**config.mk**
```make
export PLATFORM = ihp-sg13g2
export DESIGN_NAME = ultrasonic_ranger_ctrl_flat
export DESIGN_NICKNAME = d
export VERILOG_FILES = /design/src/rtl/ultrasonic_ranger_ctrl_pkg.sv /design/src/rtl/ultrasonic_ranger_ctrl_if.sv /design/src/rtl/ultrasonic_ranger_ctrl_echo_sync.sv /design/src/rtl/ultrasonic_ranger_ctrl.sv /design/src/flat_wrapper.sv
export SDC_FILE = /design/constraint.sdc
export NUM_CORES = 1
export LEC_CHECK = 0
export ABC_AREA = 1
export BUFFER_PORTS_ARGS = -buffer_cell sg13g2_buf_2
export CORE_AREA = 24 24 180 298
export DETAILED_ROUTE_END_ITERATION = 7
export DIE_AREA = 0 0 204 322
export SLEW_MARGIN = 20
export SYNTH_ARGS = -nofsm -noshare
export SYNTH_HDL_FRONTEND = slang
export SYNTH_SLANG_ARGS = --single-unit
```
**constraint.sdc**
```tcl
create_clock -name clk -period 1.9 [get_ports clk]
set_clock_uncertainty 0.1 [all_clocks]
set_input_delay 0.19 -clock clk [delete_from_list [all_inputs] [get_ports clk]]
set_output_delay 0.19 -clock clk [all_outputs]
set_load 0.05 [all_outputs]
```
**src/rtl/ultrasonic_ranger_ctrl_pkg.sv**
```systemverilog
// Shared types and tick constants for the ultrasonic ranger sequencer.
// Default tick counts are derived from the nominal 12 MHz system clock.
package ultrasonic_pkg;

  typedef enum logic [2:0] {IDLE, TRIG, WAIT_RISE, MEASURE, HOLDOFF} state_t;

  function automatic int unsigned us_to_ticks(input int unsigned clk_hz, input int unsigned us);
    return (clk_hz / 1_000_000) * us;
  endfunction

  // A full period must fit the trigger plus worst-case wait and worst-case echo.
  function automatic bit period_legal(input int unsigned trig_ticks,
                                      input int unsigned timeout_ticks,
                                      input int unsigned period_ticks);
    return longint'(period_ticks) >=
           longint'(trig_ticks) + 64'd2 * longint'(timeout_ticks) + 64'd4;
  endfunction

  localparam int unsigned DEF_CLK_FREQ_HZ        = 12_000_000;
  localparam int unsigned DEF_TRIG_TICKS         = us_to_ticks(DEF_CLK_FREQ_HZ, 10);
  localparam int unsigned DEF_ECHO_TIMEOUT_TICKS = us_to_ticks(DEF_CLK_FREQ_HZ, 30_000);
  localparam int unsigned DEF_PERIOD_TICKS       = us_to_ticks(DEF_CLK_FREQ_HZ, 70_000);

endpackage

```
**src/rtl/ultrasonic_ranger_ctrl_if.sv**
```systemverilog
// Sensor/host-facing signal bundle of the ranger. The slave side is the
// controller; the master side drives enable and the raw echo.
interface ultrasonic_ranger_ctrl_if;
  logic        enable;
  logic        echo;
  logic        trig;
  logic [31:0] echo_width;
  logic        echo_valid;
  logic        timeout;
  logic        stuck;
  logic        busy;

  modport master (output enable, echo,
                  input  trig, echo_width, echo_valid, timeout, stuck, busy);
  modport slave  (input  enable, echo,
                  output trig, echo_width, echo_valid, timeout, stuck, busy);
endinterface

```
**src/rtl/ultrasonic_ranger_ctrl_echo_sync.sv**
```systemverilog
// Two-flop synchroniser for the asynchronous echo line, plus single-cycle
// rise/fall detection on the synchronised level.
module echo_sync (
  input  logic clk,
  input  logic rst_n,
  input  logic echo,
  output logic echo_s,
  output logic rise,
  output logic fall
);
  // sh[0], sh[1]: metastability chain; sh[2]: previous synchronised level
  logic [2:0] sh;

  always_ff @(posedge clk or negedge rst_n)
    if (!rst_n) sh <= '0;
    else        sh <= {sh[1:0], echo};

  assign echo_s = sh[1];
  assign rise   = sh[1] & ~sh[2];
  assign fall   = ~sh[1] & sh[2];
endmodule

```
**src/rtl/ultrasonic_ranger_ctrl.sv**
```systemverilog
// Periodic trigger / echo-width measurement sequencer for an HC-SR04-style
// sensor; missing or overlong echoes report a saturated width with timeout.
module ultrasonic_ranger_ctrl
  import ultrasonic_pkg::*;
#(
  parameter int unsigned CLK_FREQ_HZ        = DEF_CLK_FREQ_HZ,
  parameter int unsigned TRIG_TICKS         = us_to_ticks(CLK_FREQ_HZ, 10),
  parameter int unsigned ECHO_TIMEOUT_TICKS = us_to_ticks(CLK_FREQ_HZ, 30_000),
  parameter int unsigned PERIOD_TICKS       = us_to_ticks(CLK_FREQ_HZ, 70_000)
) (
  input logic                      clk,
  input logic                      rst_n,
  ultrasonic_ranger_ctrl_if.slave  bus
);

  generate
    if (!period_legal(TRIG_TICKS, ECHO_TIMEOUT_TICKS, PERIOD_TICKS)) begin : g_bad_period
      $error("PERIOD_TICKS must be >= TRIG_TICKS + 2*ECHO_TIMEOUT_TICKS + 4");
    end
  endgenerate

  localparam logic [31:0] TRIG_LAST   = TRIG_TICKS - 1;
  localparam logic [31:0] WAIT_LAST   = ECHO_TIMEOUT_TICKS - 1;
  localparam logic [31:0] WIDTH_MAX   = ECHO_TIMEOUT_TICKS;
  localparam logic [31:0] PERIOD_LAST = PERIOD_TICKS - 1;

  logic echo_s, rise, fall;

  echo_sync u_sync (
    .clk    (clk),
    .rst_n  (rst_n),
    .echo   (bus.echo),
    .echo_s (echo_s),
    .rise   (rise),
    .fall   (fall)
  );

  state_t      state;
  logic [31:0] phase_cnt;   // trigger length in TRIG, rise wait in WAIT_RISE
  logic [31:0] width_cnt;
  logic [31:0] period_cnt;
  logic        trig, echo_valid, timeout, stuck, busy;
  logic [31:0] echo_width;

  always_ff @(posedge clk or negedge rst_n) begin
    if (!rst_n) begin
      state      <= IDLE;
      phase_cnt  <= '0;
      width_cnt  <= '0;
      period_cnt <= '0;
      trig       <= 1'b0;
      echo_width <= '0;
      echo_valid <= 1'b0;
      timeout    <= 1'b0;
      stuck      <= 1'b0;
      busy       <= 1'b0;
    end else begin
      echo_valid <= 1'b0;
      if (state != IDLE && period_cnt != PERIOD_LAST)
        period_cnt <= period_cnt + 32'd1;

      case (state)
        IDLE: begin
          if (bus.enable) begin
            if (echo_s) begin
              stuck <= 1'b1;
            end else begin
              state      <= TRIG;
              trig       <= 1'b1;
              stuck      <= 1'b0;
              busy       <= 1'b1;
              phase_cnt  <= '0;
              period_cnt <= '0;
            end
          end
        end

        TRIG: begin
          if (phase_cnt == TRIG_LAST) begin
            state     <= WAIT_RISE;
            trig      <= 1'b0;
            phase_cnt <= '0;
          end else begin
            phase_cnt <= phase_cnt + 32'd1;
          end
        end

        WAIT_RISE: begin
          if (rise) begin
            state     <= MEASURE;
            width_cnt <= 32'd1;
          end else if (phase_cnt == WAIT_LAST) begin
            state      <= HOLDOFF;
            echo_width <= WIDTH_MAX;
            timeout    <= 1'b1;
            echo_valid <= 1'b1;
          end else begin
            phase_cnt <= phase_cnt + 32'd1;
          end
        end

        MEASURE: begin
          if (fall) begin
            state      <= HOLDOFF;
            echo_width <= width_cnt;
            timeout    <= 1'b0;
            echo_valid <= 1'b1;
          end else if (echo_s && width_cnt == WIDTH_MAX) begin
            // Saturated: report now; the eventual fall is ignored in HOLDOFF.
            state      <= HOLDOFF;
            echo_width <= WIDTH_MAX;
            timeout    <= 1'b1;
            echo_valid <= 1'b1;
          end else if (echo_s) begin
            width_cnt <= width_cnt + 32'd1;
          end
        end

        HOLDOFF: begin
          if (period_cnt == PERIOD_LAST) begin
            if (!bus.enable) begin
              state <= IDLE;
              busy  <= 1'b0;
            end else if (echo_s) begin
              stuck <= 1'b1;
            end else begin
              state      <= TRIG;
              trig       <= 1'b1;
              stuck      <= 1'b0;
              phase_cnt  <= '0;
              period_cnt <= '0;
            end
          end
        end

        default: begin
          state <= IDLE;
          busy  <= 1'b0;
          trig  <= 1'b0;
        end
      endcase
    end
  end

  assign bus.trig       = trig;
  assign bus.echo_width = echo_width;
  assign bus.echo_valid = echo_valid;
  assign bus.timeout    = timeout;
  assign bus.stuck      = stuck;
  assign bus.busy       = busy;

endmodule

```
**src/flat_wrapper.sv**
```systemverilog
// flat-port wrapper written by rule: the top's interface ports become plain ports
module ultrasonic_ranger_ctrl_flat import ultrasonic_pkg::*;
#(
  parameter int unsigned CLK_FREQ_HZ        = DEF_CLK_FREQ_HZ,
  parameter int unsigned TRIG_TICKS         = us_to_ticks(CLK_FREQ_HZ, 10),
  parameter int unsigned ECHO_TIMEOUT_TICKS = us_to_ticks(CLK_FREQ_HZ, 30_000),
  parameter int unsigned PERIOD_TICKS       = us_to_ticks(CLK_FREQ_HZ, 70_000)
)
  (clk, rst_n, bus_enable, bus_echo, bus_trig, bus_echo_width, bus_echo_valid, bus_timeout, bus_stuck, bus_busy);
  ultrasonic_ranger_ctrl_if bus_i ();
  input logic clk;
  input logic rst_n;
  input wire logic [$bits(bus_i.enable)-1:0] bus_enable;
  input wire logic [$bits(bus_i.echo)-1:0] bus_echo;
  output wire logic [$bits(bus_i.trig)-1:0] bus_trig;
  output wire logic [$bits(bus_i.echo_width)-1:0] bus_echo_width;
  output wire logic [$bits(bus_i.echo_valid)-1:0] bus_echo_valid;
  output wire logic [$bits(bus_i.timeout)-1:0] bus_timeout;
  output wire logic [$bits(bus_i.stuck)-1:0] bus_stuck;
  output wire logic [$bits(bus_i.busy)-1:0] bus_busy;
  assign bus_i.enable = bus_enable;
  assign bus_i.echo = bus_echo;
  assign bus_trig = bus_i.trig;
  assign bus_echo_width = bus_i.echo_width;
  assign bus_echo_valid = bus_i.echo_valid;
  assign bus_timeout = bus_i.timeout;
  assign bus_stuck = bus_i.stuck;
  assign bus_busy = bus_i.busy;
  ultrasonic_ranger_ctrl #(.CLK_FREQ_HZ(CLK_FREQ_HZ), .TRIG_TICKS(TRIG_TICKS), .ECHO_TIMEOUT_TICKS(ECHO_TIMEOUT_TICKS), .PERIOD_TICKS(PERIOD_TICKS)) u_core (.clk(clk), .rst_n(rst_n), .bus(bus_i));
endmodule
```
After elaboration in Yosys (flattened, before gate mapping)
Cells that the tools add are included.
- register bits after elaboration: 139
- memories kept: 0
- bits in latches: 0
- RAM bits: 0
- word-level logic and storage cells: 115
- ROM bits: 0
- output and inout bits: 37
- multipliers: 0
- shift-type cells: 0
- mux-type cells: 56
- $add $sub $neg: 3
- reduce and logical (&&, ||, !) cells: 16
- equal/unequal tests: 23
- bitwise operators: 6
- $lt $le $gt $ge: 0
- div/mod/pow operators: 0
- operators with widths (operator ; count):
    32-bit 2-to-1 mux ; 18
    32-bit one-hot mux with 2 select lines ; 3
    32-bit one-hot mux with 4 select lines ; 1
    32-bit by 1-bit adder with 32-bit output, second input constant ; 3
    32-bit by 19-bit == test with 1-bit output, second input constant ; 2
    32-bit by 20-bit == test with 1-bit output, second input constant ; 1
    32-bit by 7-bit == test with 1-bit output, second input constant ; 1
    32-bit by 20-bit != test with 1-bit output, second input constant ; 1
    3-bit 2-to-1 mux ; 9
    1-bit 2-to-1 mux ; 19
    2-bit != test, second input constant ; 8
    3-bit one-hot mux with 5 select lines ; 1
    5-bit AND reduction ; 3
    2-bit by 1-bit != test with 1-bit output, second input constant ; 4
    4-bit AND reduction ; 2
    3-bit by 2-bit == test with 1-bit output, second input constant ; 2
    3-bit by 1-bit != test with 1-bit output, second input constant ; 2
    1-bit one-hot mux with 2 select lines ; 3
    1-bit inverter ; 4
    1-bit one-hot mux with 4 select lines ; 1
    2-bit nonzero test ; 2
    4-bit nonzero test ; 1
    3-bit by 1-bit == test with 1-bit output, second input constant ; 1
    3-bit == test, second input constant ; 1
    9 further kinds ; 11

Logic depth before layout (Yosys ltp)
Gate-level depths: netlist of the first run.
- word-level depth: 7
- depth in mapped cells: 18

By module
From an unflattened synthesis of the first run, not the netlist that was laid out.
- cells, all modules: 819
- area, all modules: 12205.1 um^2
- modules (own cells, without submodules) (module ; instances ; sequential area each (um^2) ; cells each ; area each (um^2)):
    ultrasonic_ranger_ctrl ; 1 ; 6662.5 ; 812 ; 12021.8
    echo_sync ; 1 ; 147.0 ; 7 ; 183.3

Least setup slack after synthesis of the first run
OpenSTA, ideal clock, no wires.
- path kind: register -> register
- start: register u_core.width_cnt[1]
- end: register u_core.width_cnt[26]
- slack: -0.117 ns
- period minus slack after synthesis: 2.017 ns
- library setup time: 0.121 ns
- cell stages (with the launch flop): 18
- arrival time: 1.796 ns
- buffers on the path: 0
- cell sequence: dfrbpq_1 > nand2_2 > nor2_2 > nand2_2 > nor3_2 > nand3_1 > nand2b_2 > nor3_1 > nand4_1 > nor3_2 > nand3_1 > nor2_2 > nand2_2 > nor3_2 > and2_1 > and2_1 > nor2_1 > nor2_1
- longest elaborated chain between the ends: 5
- elaborated cells between the ends (all ways): 9
- classes of those cells: add/sub (1); eq/ne (2); mux (4); reduce/logical (2)
- ends and longest elaborated chain (item ; line ; text):
    start, declared ; ultrasonic_ranger_ctrl.sv:40 ; logic [31:0] width_cnt;
    start signal, assigned ; ultrasonic_ranger_ctrl.sv:115 ; width_cnt <= width_cnt + 32'd1;
    32-bit by 1-bit adder with 32-bit output ; ultrasonic_ranger_ctrl.sv:115 ;
    32-bit 2-to-1 mux ; ultrasonic_ranger_ctrl.sv:114 ; end else if (echo_s) begin
    32-bit 2-to-1 mux ; ultrasonic_ranger_ctrl.sv:108 ; end else if (echo_s && width_cnt == WIDTH_MAX) begin
    32-bit 2-to-1 mux ; ultrasonic_ranger_ctrl.sv:103 ; if (fall) begin
    32-bit one-hot mux with 2 select lines ; ultrasonic_ranger_ctrl.sv:62 ; case (state)
Several ways; a longest one is shown, not always the timed one. The select of a mux whose other input is x is not followed.
A chain may end at the register's enable or synchronous reset.

Final worst setup path of the first run
- start: register u_core.phase_cnt[0]
- end: register u_core.phase_cnt[31]
- longest elaborated chain between the ends: 4
- elaborated cells between the ends (all ways): 9
- classes of those cells: add/sub (1); eq/ne (3); mux (4); reduce/logical (1)
- ends and longest elaborated chain (item ; line ; text):
    start, declared ; ultrasonic_ranger_ctrl.sv:39 ; logic [31:0] phase_cnt;
    start signal, assigned ; ultrasonic_ranger_ctrl.sv:84 ; phase_cnt <= phase_cnt + 32'd1;
    start signal, assigned ; ultrasonic_ranger_ctrl.sv:98 ; phase_cnt <= phase_cnt + 32'd1;
    32-bit by 1-bit adder with 32-bit output ; ultrasonic_ranger_ctrl.sv:84, ultrasonic_ranger_ctrl.sv:98 ;
    32-bit 2-to-1 mux ; ultrasonic_ranger_ctrl.sv:92 ; end else if (phase_cnt == WAIT_LAST) begin
    32-bit 2-to-1 mux ; ultrasonic_ranger_ctrl.sv:89 ; if (rise) begin
    32-bit one-hot mux with 4 select lines ; ultrasonic_ranger_ctrl.sv:62 ;
Several ways; a longest one is shown, not always the timed one. The select of a mux whose other input is x is not followed.

==> qor.yml, run 1 <==
grt:
  grt_antenna_before_repair: 0
  top_usage_layer: "Metal2"
  grtUsagemetal2_pct: 16.4
  grt_max_degree: 17
  gr-total-overflow: 0
  grt_use_total_pct: 5.62
  grt_pass1_vias: 6675
  grt_use_metal4_pct: 0.349
  grt_pass1_wl_um: 43300
  use_metal3_pct: 6.92
floorplan:
  dieArea_um2: 65700
  initial_core_util_pct: 29.8
  die_h_um: 322
  io_pins: 41
  rows: 71
  coreArea_um2: 41900
  tap_cells: 0
  die_x_um: 204
placed_design:
  dp_hpwl_um: 19800
  gp_congestion: 0.495
  placed_cells: 1056
  post-place-ws_ns: -0.142
  port_buffers: 40
power_and_ir_drop:
  switchingPower_mw: 2.85
  p_clk_share_pct: 32.7
  p_int_mw: 8.13
  p_comb_share_pct: 23.7
  p_leak_nw: 1660
  total_power_mw: 11.0
  ir_drop_mv: 13.4
  swShare_pct: 26.0
  p_seq_share_pct: 43.6
  powerDensity_nw_per_um2: 657
worst_setup_path:
  end_kind: "flop"
  worst_setup_path_start_kind: "flop"
  timing.rr.start: "u_core.phase_cnt[0]$_DFFE_PN0P_"
  worstSetupEndpoint: "u_core.phase_cnt[31]$_DFFE_PN0P_"
  setup.worst_path.start: "u_core.phase_cnt[0]$_DFFE_PN0P_"
  critPathKind: "reg -> reg"
  arrival_ns: 2.25
  r2r.worst_path.cells: 18
  critPathMaxFanout: 4
  crit-reg2reg-capture: "u_core.phase_cnt[31]$_DFFE_PN0P_"
  cp.required_ns: 2.05
  regToRegSetupSlack_ns: -0.20
sta:
  slew_violations: 0
  timing.final.crit_period_ns: 2.10
  tightest_slew_ns: 0.347
  fin_setup_tns_ns: -1.42
  clock.fmax_ghz: 0.476
  slew_headroom_pct: 86.2
  rsz0062_at_grt: "yes"
  report.final.setup_viol: 12
  period_share_pct: 111
  setup_ws_ns: -0.200
  drv_fanout: 1
  hold_viol_final: 0
synth:
  synthMuxAreaShare_pct: 0
  syn_area_um2: 12500
  synth_compound_area_share_pct: 9.32
  synth_comb_area_leader: "simple AND/OR/NAND/NOR gates"
  syn_nets: 833
  syn_area_per_cell_um2: 15.1
  yosysTopAreaCell: "dfrbpq_1"
  yosysSeqAreaShare_pct: 54.6
  synth.distinct_cells: 31
  synth-simple-area-share_pct: 28.3
  synthCells: 829
  synthXorXnorAreaFrac_pct: 0.233
  synth_area_leaders: "dfrbpq_1 (55%), nor2_1 (6.2%), inv_1 (5.8%)"
  yosysWarnings: 1
  netlist.area_leader.share_pct: 54.6
  synth-seq-cells: 139
job:
  drv_cap: 0
detailed_routing:
  vias_per_cell: 5.81
  wl_um: 27100
  drc: 0
  drt-initial-drc-count: 420
  drtAntennaViolNets: 0
  vias: 6826
  wl_per_cell_um: 23.1
  firstDrtPassIters: 5
run_status:
  violations: "max-fanout violations, negative setup slack"
  status: "finished with violations"
clock_network:
  numCtsBuffers: 49
  cts_max_level: 5
  cts_max_path_buffers: 3
  clk_pin_slew_ns: 0.03
  cts_root_buf: "buf_8"
  clock_sinks: 139
  insertion_delay_ns: 0.37
  tritoncts: "done"
finish:
  area_growth_pct: 34.0
  instances_no_fill: 1175
  n_fill_cell: 2624
  drive_above_1_share_pct: 21.3
  layout.nets: 1169
  diodes: 0
min_path:
  hold_class: "reg -> reg"
  holdCritStartpoint: "u_core.u_sync.sh[0]$_DFF_PN0_"
## flip-flops by register name (all words and copies together) (netlist names)
signal	flops
u_core.u_sync.sh	3
u_core.width_cnt	32
u_core.bus.timeout	1
u_core.bus.echo_valid	1
u_core.bus.stuck	1
u_core.bus.busy	1
u_core.bus.echo_width	32
u_core.bus.trig	1
u_core.phase_cnt	32
u_core.state	3
u_core.period_cnt	32
## stage by stage
stage	area, µm²	util [%]	hold WS, ns
detailed placement	14300	34.2	0.0878
global route	16700	39.9	0.100
finish	16700	39.9	0.0931
CTS	16500	39.5	0.0955
floorplan	12500	-	0.0836
global placement	14300	34.2	0.0858
## critical path, stage by stage, from the launching register on
cell and delay, ns:
dfrbpq_2 0.18, nand3_1 0.11, nor2_2 0.10, nand2_2 0.07, nor2b_2 0.06, nand2_2 0.07, nor3_2 0.08, nand4_1 0.13
buf_1 0.11, nor2_2 0.06, nand4_1 0.14, nor2_2 0.10, nand2_2 0.07, nor2_2 0.07, nand3_1 0.13, nor3_2 0.18
nand3_1 0.11, nor2b_1 0.08, nor2_1 0.05
## layout make-up
| class | count | area [µm²] | area share, % |
|---|---|---|---|
| clock inverters | 11 | 59.9 | 0.358 |
| repair buffers | 302 | 2480 | 14.8 |
| flip-flops and latches | 139 | 6830 | 40.9 |
| inverters | 142 | 826 | 4.94 |
| clock buffers | 50 | 1510 | 9.04 |
| multi-input cells | 531 | 5010 | 29.9 |
## logic make-up after synthesis
| kind of cell | Yosys count |
|---|---|
| compound gates | 125 |
| buf+inv | 159 |
| flops | 139 |
| simple gates | 404 |
| xor+xnor | 2 |
## routing by layer
metal	routed length (µm)	up-vias
Metal1	-	3523
Metal2	16100	3071
Metal3	9490	230
Metal4	1460	2
Metal5	13	-
## cells in the mapped netlist
master and number:
a21o_1 1, a21oi_1 40, a221oi_1 1, a22oi_1 11, and2_1 5, and3_1 7, buf_1 15, buf_2 1
buf_8 1, dfrbpq_1 139, inv_1 132, inv_2 7, inv_4 3, nand2_1 99, nand2_2 13, nand2b_1 5
nand2b_2 1, nand3_1 39, nand3b_1 4, nand4_1 22, nor2_1 107, nor2_2 13, nor2b_1 8, nor2b_2 1
nor3_1 52, nor3_2 10, nor4_1 17, o21ai_1 72, or3_1 1, xnor2_1 1, xor2_1 1
## repair_timing
action	4_1_cts	5_1_grt
resized for setup	20	77
endpoints found under the hold margin	4	0
pin swaps	20	37
setup buffers	74	20
hold buffers	3	0
setup endpoints to repair	13	110
## power groups by stage
stage	combinational [mW]	clock [mW]	sequential, mW
detailed placement	2.36	0	4.81
global route	2.88	3.78	4.82
CTS	2.46	3.62	4.78
global placement	2.33	0	4.80
floorplan	1.07	0	5.06
finish	2.60	3.59	4.79
## cell usage in the layout, fill, tap and decap left out, drive strengths merged
master,n
nand3b,4
a22oi,11
a221oi,1
and3,7
a21oi,40
xor2,1
nand2b,6
nor2b,9
buf,349
inv,153
a21o,1
dfrbpq,139
nand3,39
nor3,62
o21ai,72
dlygate4sd3,3
and2,5
nor4,17
xnor2,1
or3,1
nand4,22
nor2,120
nand2,112
## how the worst min path moves through the flow
stage | cells past startpoint | end | slack, ns
2_1_floorplan | 0 | u_core.u_sync.sh[1]$_DFF_PN0_ | 0.08
3_3_place_gp | 0 | u_core.u_sync.sh[1]$_DFF_PN0_ | 0.09
3_5_place_dp | 0 | u_core.u_sync.sh[1]$_DFF_PN0_ | 0.09
4_1_cts | 0 | u_core.u_sync.sh[1]$_DFF_PN0_ | 0.1
5_1_grt | 0 | u_core.u_sync.sh[1]$_DFF_PN0_ | 0.10
6_report | 0 | u_core.u_sync.sh[1]$_DFF_PN0_ | 0.09
Power figures use the tool's default switching activity.
==> run 2, diff against run 1 <==
--- a/config.mk
+++ b/config.mk
@@ -7,9 +7,12 @@
 export LEC_CHECK = 0
 export ABC_AREA = 1
 export BUFFER_PORTS_ARGS = -buffer_cell sg13g2_buf_2
-export CORE_AREA = 24 24 180 298
+export CELL_PAD_IN_SITES_DETAIL_PLACEMENT = 0
+export CELL_PAD_IN_SITES_GLOBAL_PLACEMENT = 1
+export CORE_AREA = 20 20 176 294
 export DETAILED_ROUTE_END_ITERATION = 7
-export DIE_AREA = 0 0 204 322
+export DIE_AREA = 0 0 196 314
+export PLACE_DENSITY_LB_ADDON = 0.1
 export SLEW_MARGIN = 20
 export SYNTH_ARGS = -nofsm -noshare
 export SYNTH_HDL_FRONTEND = slang
==> qor.yml, run 2 (same netlist as run 1, synthesis figures left out) <==
detailed_routing:
  drt-initial-drc-count: 376
  wl_um: 28500
  vias: 6694
  drc: 0
  firstDrtPassIters: 5
  vias_per_cell: 5.51
  wl_per_cell_um: 23.5
  drtAntennaViolNets: 0
grt:
  grt_antenna_before_repair: 0
  grt_use_total_pct: 6.42
  gr-total-overflow: 0
  grt_pass1_vias: 6870
  grt_max_degree: 17
  grt_pass1_wl_um: 45500
floorplan:
  dieArea_um2: 61500
  rows: 71
  die_h_um: 314
  coreArea_um2: 41700
  die_x_um: 196
  initial_core_util_pct: 29.9
  io_pins: 41
  tap_cells: 0
sta:
  clock.fmax_ghz: 0.473
  slew_headroom_pct: 85.6
  drv_fanout: 1
  report.final.setup_viol: 21
  timing.hold.ws_ns: 0.0143
  rsz0062_at_grt: "yes"
  slew_violations: 0
  timing.final.crit_period_ns: 2.11
  setup_ws_ns: -0.214
  period_share_pct: 111
  hold_viol_final: 0
  tightest_slew_ns: 0.362
worst_setup_path:
  crit_top_cell: "nor2_2"
  crit_chain: "nand3_1 > nor2_2 > nand2_2 > nor2b_2 > nand2_2 > nor3_2 > nand4_1 > nor2_2 > nand4_1 > nor2_2 > nand2_2 > nor2_2 > nand3_1 > nor3_2 > nand3_1 > nor2b_1 > nor2_1"
  critPathMaxFanout: 4
  critPathKind: "reg -> reg"
  cp.required_ns: 2.05
  arrival_ns: 2.26
  crit_slowest_cell: "dfrbpq_1"
  cpPeakStageDelay_ns: 0.18
  crit_family: "simple AND/OR/NAND/NOR gates"
  end_kind: "flop"
  crit_buf_inv: 0
  worst_setup_path_start_kind: "flop"
finish:
  layout.nets: 1208
  area_growth_pct: 37.4
  final_cell_area_um2: 17200
  layout_common_cells: "buf_1 (249), inv_1 (134), dfrbpq_1 (128)"
  layout_commonest_cell: "buf_1"
  instances_no_fill: 1214
  drive_above_1_share_pct: 23.0
  diodes: 0
  fin_util_pct: 41.1
placed_design:
  placed_area_um2: 14600
  post-place-ws_ns: -0.213
  port_buffers: 40
  placed_cells: 1091
  gp_congestion: 0.467
  dp_hpwl_um: 22100
clock_network:
  tritoncts: "done"
  cts_root_buf: "buf_8"
  numCtsBuffers: 49
  cts_max_path_buffers: 3
  insertion_delay_ns: 0.37
  clk_pin_slew_ns: 0.03
  cts_max_level: 5
  clock_sinks: 139
min_path:
  hold_class: "in -> async"
job:
  drv_cap: 0
power_and_ir_drop:
  ir_drop_mv: 16.8
  powerDensity_nw_per_um2: 649
  p_leak_nw: 1620
run_status:
  violations: "max-fanout violations, negative setup slack"
  status: "finished with violations"
## run 2: stage by stage
stage | power, mW | TNS [ns]
global route | 11.7 | -6.73
global placement | 7.25 | -2.07
floorplan | 6.13 | -0.516
finish | 11.1 | -1.70
detailed placement | 7.28 | -3.95
CTS | 11.1 | -1.63
## run 2: layout make-up
type | count | area [µm²]
clock buffer | 50 | 1510
sequential | 139 | 6830
fill | 2694 | 24600
inverter | 142 | 826
multi-input combinational | 531 | 5080
timing repair buffer | 341 | 2840
clock inverter | 11 | 59.9
## run 2: power by group
group	internal (mW)	switching [mW]	total [mW]
logic	1.08	1.65	2.72
clock network	2.52	1.08	3.60
registers	4.64	0.170	4.81
total	8.23	2.89	11.1
## run 2: final timing paths
path | slack [ns] | from | endpoint | depth (start not counted)
worst min-delay path | 0.01 | rst_n | u_core.phase_cnt[11]$_DFFE_PN0P_ | 1
min in group clk | 0.10 | u_core.u_sync.sh[0]$_DFF_PN0_ | u_core.u_sync.sh[1]$_DFF_PN0_ | 0
worst max-delay path | -0.21 | u_core.phase_cnt[2]$_DFFE_PN0P_ | u_core.phase_cnt[31]$_DFFE_PN0P_ | 17
worst min register to register | 0.10 | u_core.u_sync.sh[0]$_DFF_PN0_ | u_core.u_sync.sh[1]$_DFF_PN0_ | 0
worst max register to register | -0.21 | u_core.phase_cnt[2]$_DFFE_PN0P_ | u_core.phase_cnt[31]$_DFFE_PN0P_ | 17
max in group asynchronous | 1.12 | rst_n | u_core.bus.echo_width[29]$_DFFE_PN0P_ | 4
## run 2: worst register-to-register path, stage by stage, from the launching register on
cell      delay (ns)
dfrbpq_1        0.18
nand3_1         0.13
nor2_2          0.10
nand2_2         0.07
nor2b_2         0.07
nand2_2         0.06
nor3_2          0.09
nand4_1         0.18
nor2_2          0.09
nand4_1         0.17
nor2_2          0.10
nand2_2         0.07
nor2_2          0.07
nand3_1         0.12
nor3_2          0.16
nand3_1         0.09
nor2b_1         0.09
nor2_1          0.05
## run 2: metal layers
metal / wire length (µm) / vias up / part of all wire [%] / track usage, %
Metal5: 51 / - / 0.18 / 0
Metal4: 950 / 4 / 3.3 / 0.323
Metal3: 9930 / 129 / 35 / 8.06
Metal2: 17600 / 2947 / 62 / 18.6
Metal1: - / 3614 / - / -
## run 2: what timing repair did
action,in CTS,in global routing
hold buffers,2,0
hold endpoints to repair,2,0
endpoints found under the setup margin,51,99
setup buffers,60,38
pin swaps,17,30
gates resized for setup,48,67
==> run 3, diff against run 2 <==
--- a/config.mk
+++ b/config.mk
@@ -9,9 +9,9 @@
 export BUFFER_PORTS_ARGS = -buffer_cell sg13g2_buf_2
 export CELL_PAD_IN_SITES_DETAIL_PLACEMENT = 0
 export CELL_PAD_IN_SITES_GLOBAL_PLACEMENT = 1
-export CORE_AREA = 20 20 176 294
+export CORE_AREA = 20 20 166 278
 export DETAILED_ROUTE_END_ITERATION = 7
-export DIE_AREA = 0 0 196 314
+export DIE_AREA = 0 0 186 298
 export PLACE_DENSITY_LB_ADDON = 0.1
 export SLEW_MARGIN = 20
 export SYNTH_ARGS = -nofsm -noshare
==> qor.yml, run 3 (same netlist as run 1, synthesis figures left out) <==
run_status:
  status: "finished with violations"
  violations: "max-fanout violations, negative setup slack"
clock_network:
  clock_sinks: 139
  tritoncts: "done"
  numCtsBuffers: 49
  cts_max_level: 5
  clk_pin_slew_ns: 0.03
  cts_root_buf: "buf_8"
  insertion_delay_ns: 0.38
  cts_max_path_buffers: 3
grt:
  top_usage_layer: "Metal2"
  use_metal3_pct: 9.06
  gr-total-overflow: 0
  grt_pass1_wl_um: 45400
  grt_use_metal4_pct: 0.238
  grt_pass1_vias: 7001
  grtUsagemetal2_pct: 20.2
  grt_max_degree: 17
  grt_use_total_pct: 7.09
  grt_antenna_before_repair: 0
worst_setup_path:
  crit_slowest_cell: "dfrbpq_2"
  r2r.worst_path.cells: 18
  cp.required_ns: 2.05
  crit-reg2reg-capture: "u_core.width_cnt[25]$_DFFE_PN0P_"
  critPathKind: "reg -> reg"
  end_kind: "flop"
  arrival_ns: 2.28
  crit_buf_inv: 2
  worst_setup_path_start_kind: "flop"
  crit_top_cell: "nor3_2"
  cpPeakStageDelay_ns: 0.19
  crit_chain: "nand2_2 > nor2_2 > buf_1 > nand2_2 > nor3_2 > nand3_1 > nand2b_2 > nor3_2 > nand4_1 > nor3_2 > nand3_1 > nor2_2 > nand2_2 > nor3_2 > and2_2 > buf_1 > o21ai_1 > nor2_1"
  timing.rr.start: "u_core.width_cnt[0]$_DFFE_PN0P_"
  crit_family: "simple AND/OR/NAND/NOR gates"
  regToRegSetupSlack_ns: -0.23
  critPathMaxFanout: 4
finish:
  layout.nets: 1228
  diodes: 0
  layout_common_cells: "buf_1 (260), inv_1 (131), dfrbpq_1 (121)"
  layout_commonest_cell: "buf_1"
  area_growth_pct: 40.4
  drive_above_1_share_pct: 25.7
  fin_util_pct: 47.6
detailed_routing:
  wl_per_cell_um: 23.7
  firstDrtPassIters: 4
  vias_per_cell: 5.54
  drt-initial-drc-count: 253
  drtAntennaViolNets: 0
  drc: 0
  wl_um: 29200
  vias: 6840
floorplan:
  coreArea_um2: 36800
  initial_core_util_pct: 33.9
  die_h_um: 298
  die_x_um: 186
  tap_cells: 0
  io_pins: 41
  dieArea_um2: 55400
  rows: 67
power_and_ir_drop:
  p_leak_nw: 1290
  ir_drop_mv: 11.5
  powerDensity_nw_per_um2: 644
  total_power_mw: 11.3
sta:
  tightest_slew_ns: 0.653
  slew_violations: 0
  rsz0062_at_grt: "yes"
  timing.final.crit_period_ns: 2.13
  period_share_pct: 112
  timing.hold.ws_ns: 0.0964
  drv_fanout: 1
  hold_viol_final: 0
  clock.fmax_ghz: 0.469
  setup_ws_ns: -0.233
  slew_headroom_pct: 74.0
  report.final.setup_viol: 22
min_path:
  hold_class: "reg -> reg"
  holdCritStartpoint: "u_core.u_sync.sh[0]$_DFF_PN0_"
  whs_path_depth: 0
  holdPathEnd: "u_core.u_sync.sh[1]$_DFF_PN0_"
placed_design:
  port_buffers: 40
  post-place-ws_ns: -0.185
  dp_hpwl_um: 21600
  gp_congestion: 0.465
job:
  drv_cap: 0
-- run 3: power breakdown --
part	switching [mW]	total, mW	internal, mW
Sequential	0.170	4.81	4.64
Combinational	1.70	2.86	1.17
Clock	1.10	3.62	2.52
Total	2.97	11.3	8.32
-- run 3: worst register-to-register path: cells and delay by family, from the launching register on --
kind                   cells  stage delay [ns]
AOI/OAI and AO/OA          1             0.06
and+or+nand+nor           15             1.48
buffers and inverters      2             0.16
DFF                        1             0.19
-- run 3: routing by layer --
metal | wire, µm | share of wire (%)
Metal5 | 0 | 0
Metal4 | 814 | 2.8
Metal3 | 10400 | 36
Metal2 | 18000 | 62
-- run 3: cell type report --
cell class	instances	area (µm²)
clock buffers	50	1510
repair buffers	361	3080
multi-input cells	531	5200
clock inverters	11	59.9
flip-flops and latches	139	6840
inverters	142	835
fillers	2299	19300
-- run 3: per-stage QoR --
step           TNS [ns]  area (µm²)  instances
2_1_floorplan    -0.516       12500        829
3_3_place_gp      -2.29       14400       1068
3_5_place_dp      -3.93       14400       1069
4_1_cts           -1.79       16800       1216
5_1_grt           -7.20       17500       1234
6_report          -2.40       17500       1234
-- run 3: how the worst max path moves through the flow --
stage / start / to / cells after the start
after floorplan: u_core.width_cnt[1]$_DFFE_PN0P_ / u_core.width_cnt[26]$_DFFE_PN0P_ / 17
after global routing: u_core.width_cnt[1]$_DFFE_PN0P_ / u_core.width_cnt[26]$_DFFE_PN0P_ / 18
after CTS: u_core.phase_cnt[1]$_DFFE_PN0P_ / u_core.phase_cnt[31]$_DFFE_PN0P_ / 17
after global placement: u_core.width_cnt[12]$_DFFE_PN0P_ / u_core.width_cnt[16]$_DFFE_PN0P_ / 14
final: u_core.width_cnt[0]$_DFFE_PN0P_ / u_core.width_cnt[25]$_DFFE_PN0P_ / 18
after detailed placement: u_core.state[1]$_DFFE_PN0P_ / u_core.phase_cnt[29]$_DFFE_PN0P_ / 17
-- run 3: timing repair --
action | 4_1_cts | 5_1_grt
endpoints found under the hold margin | 2 | 4
setup buffers | 100 | 88
endpoints found under the setup margin | 56 | 123
pin swaps | 27 | 52
gates resized for setup | 55 | 119
hold buffers | 2 | 1
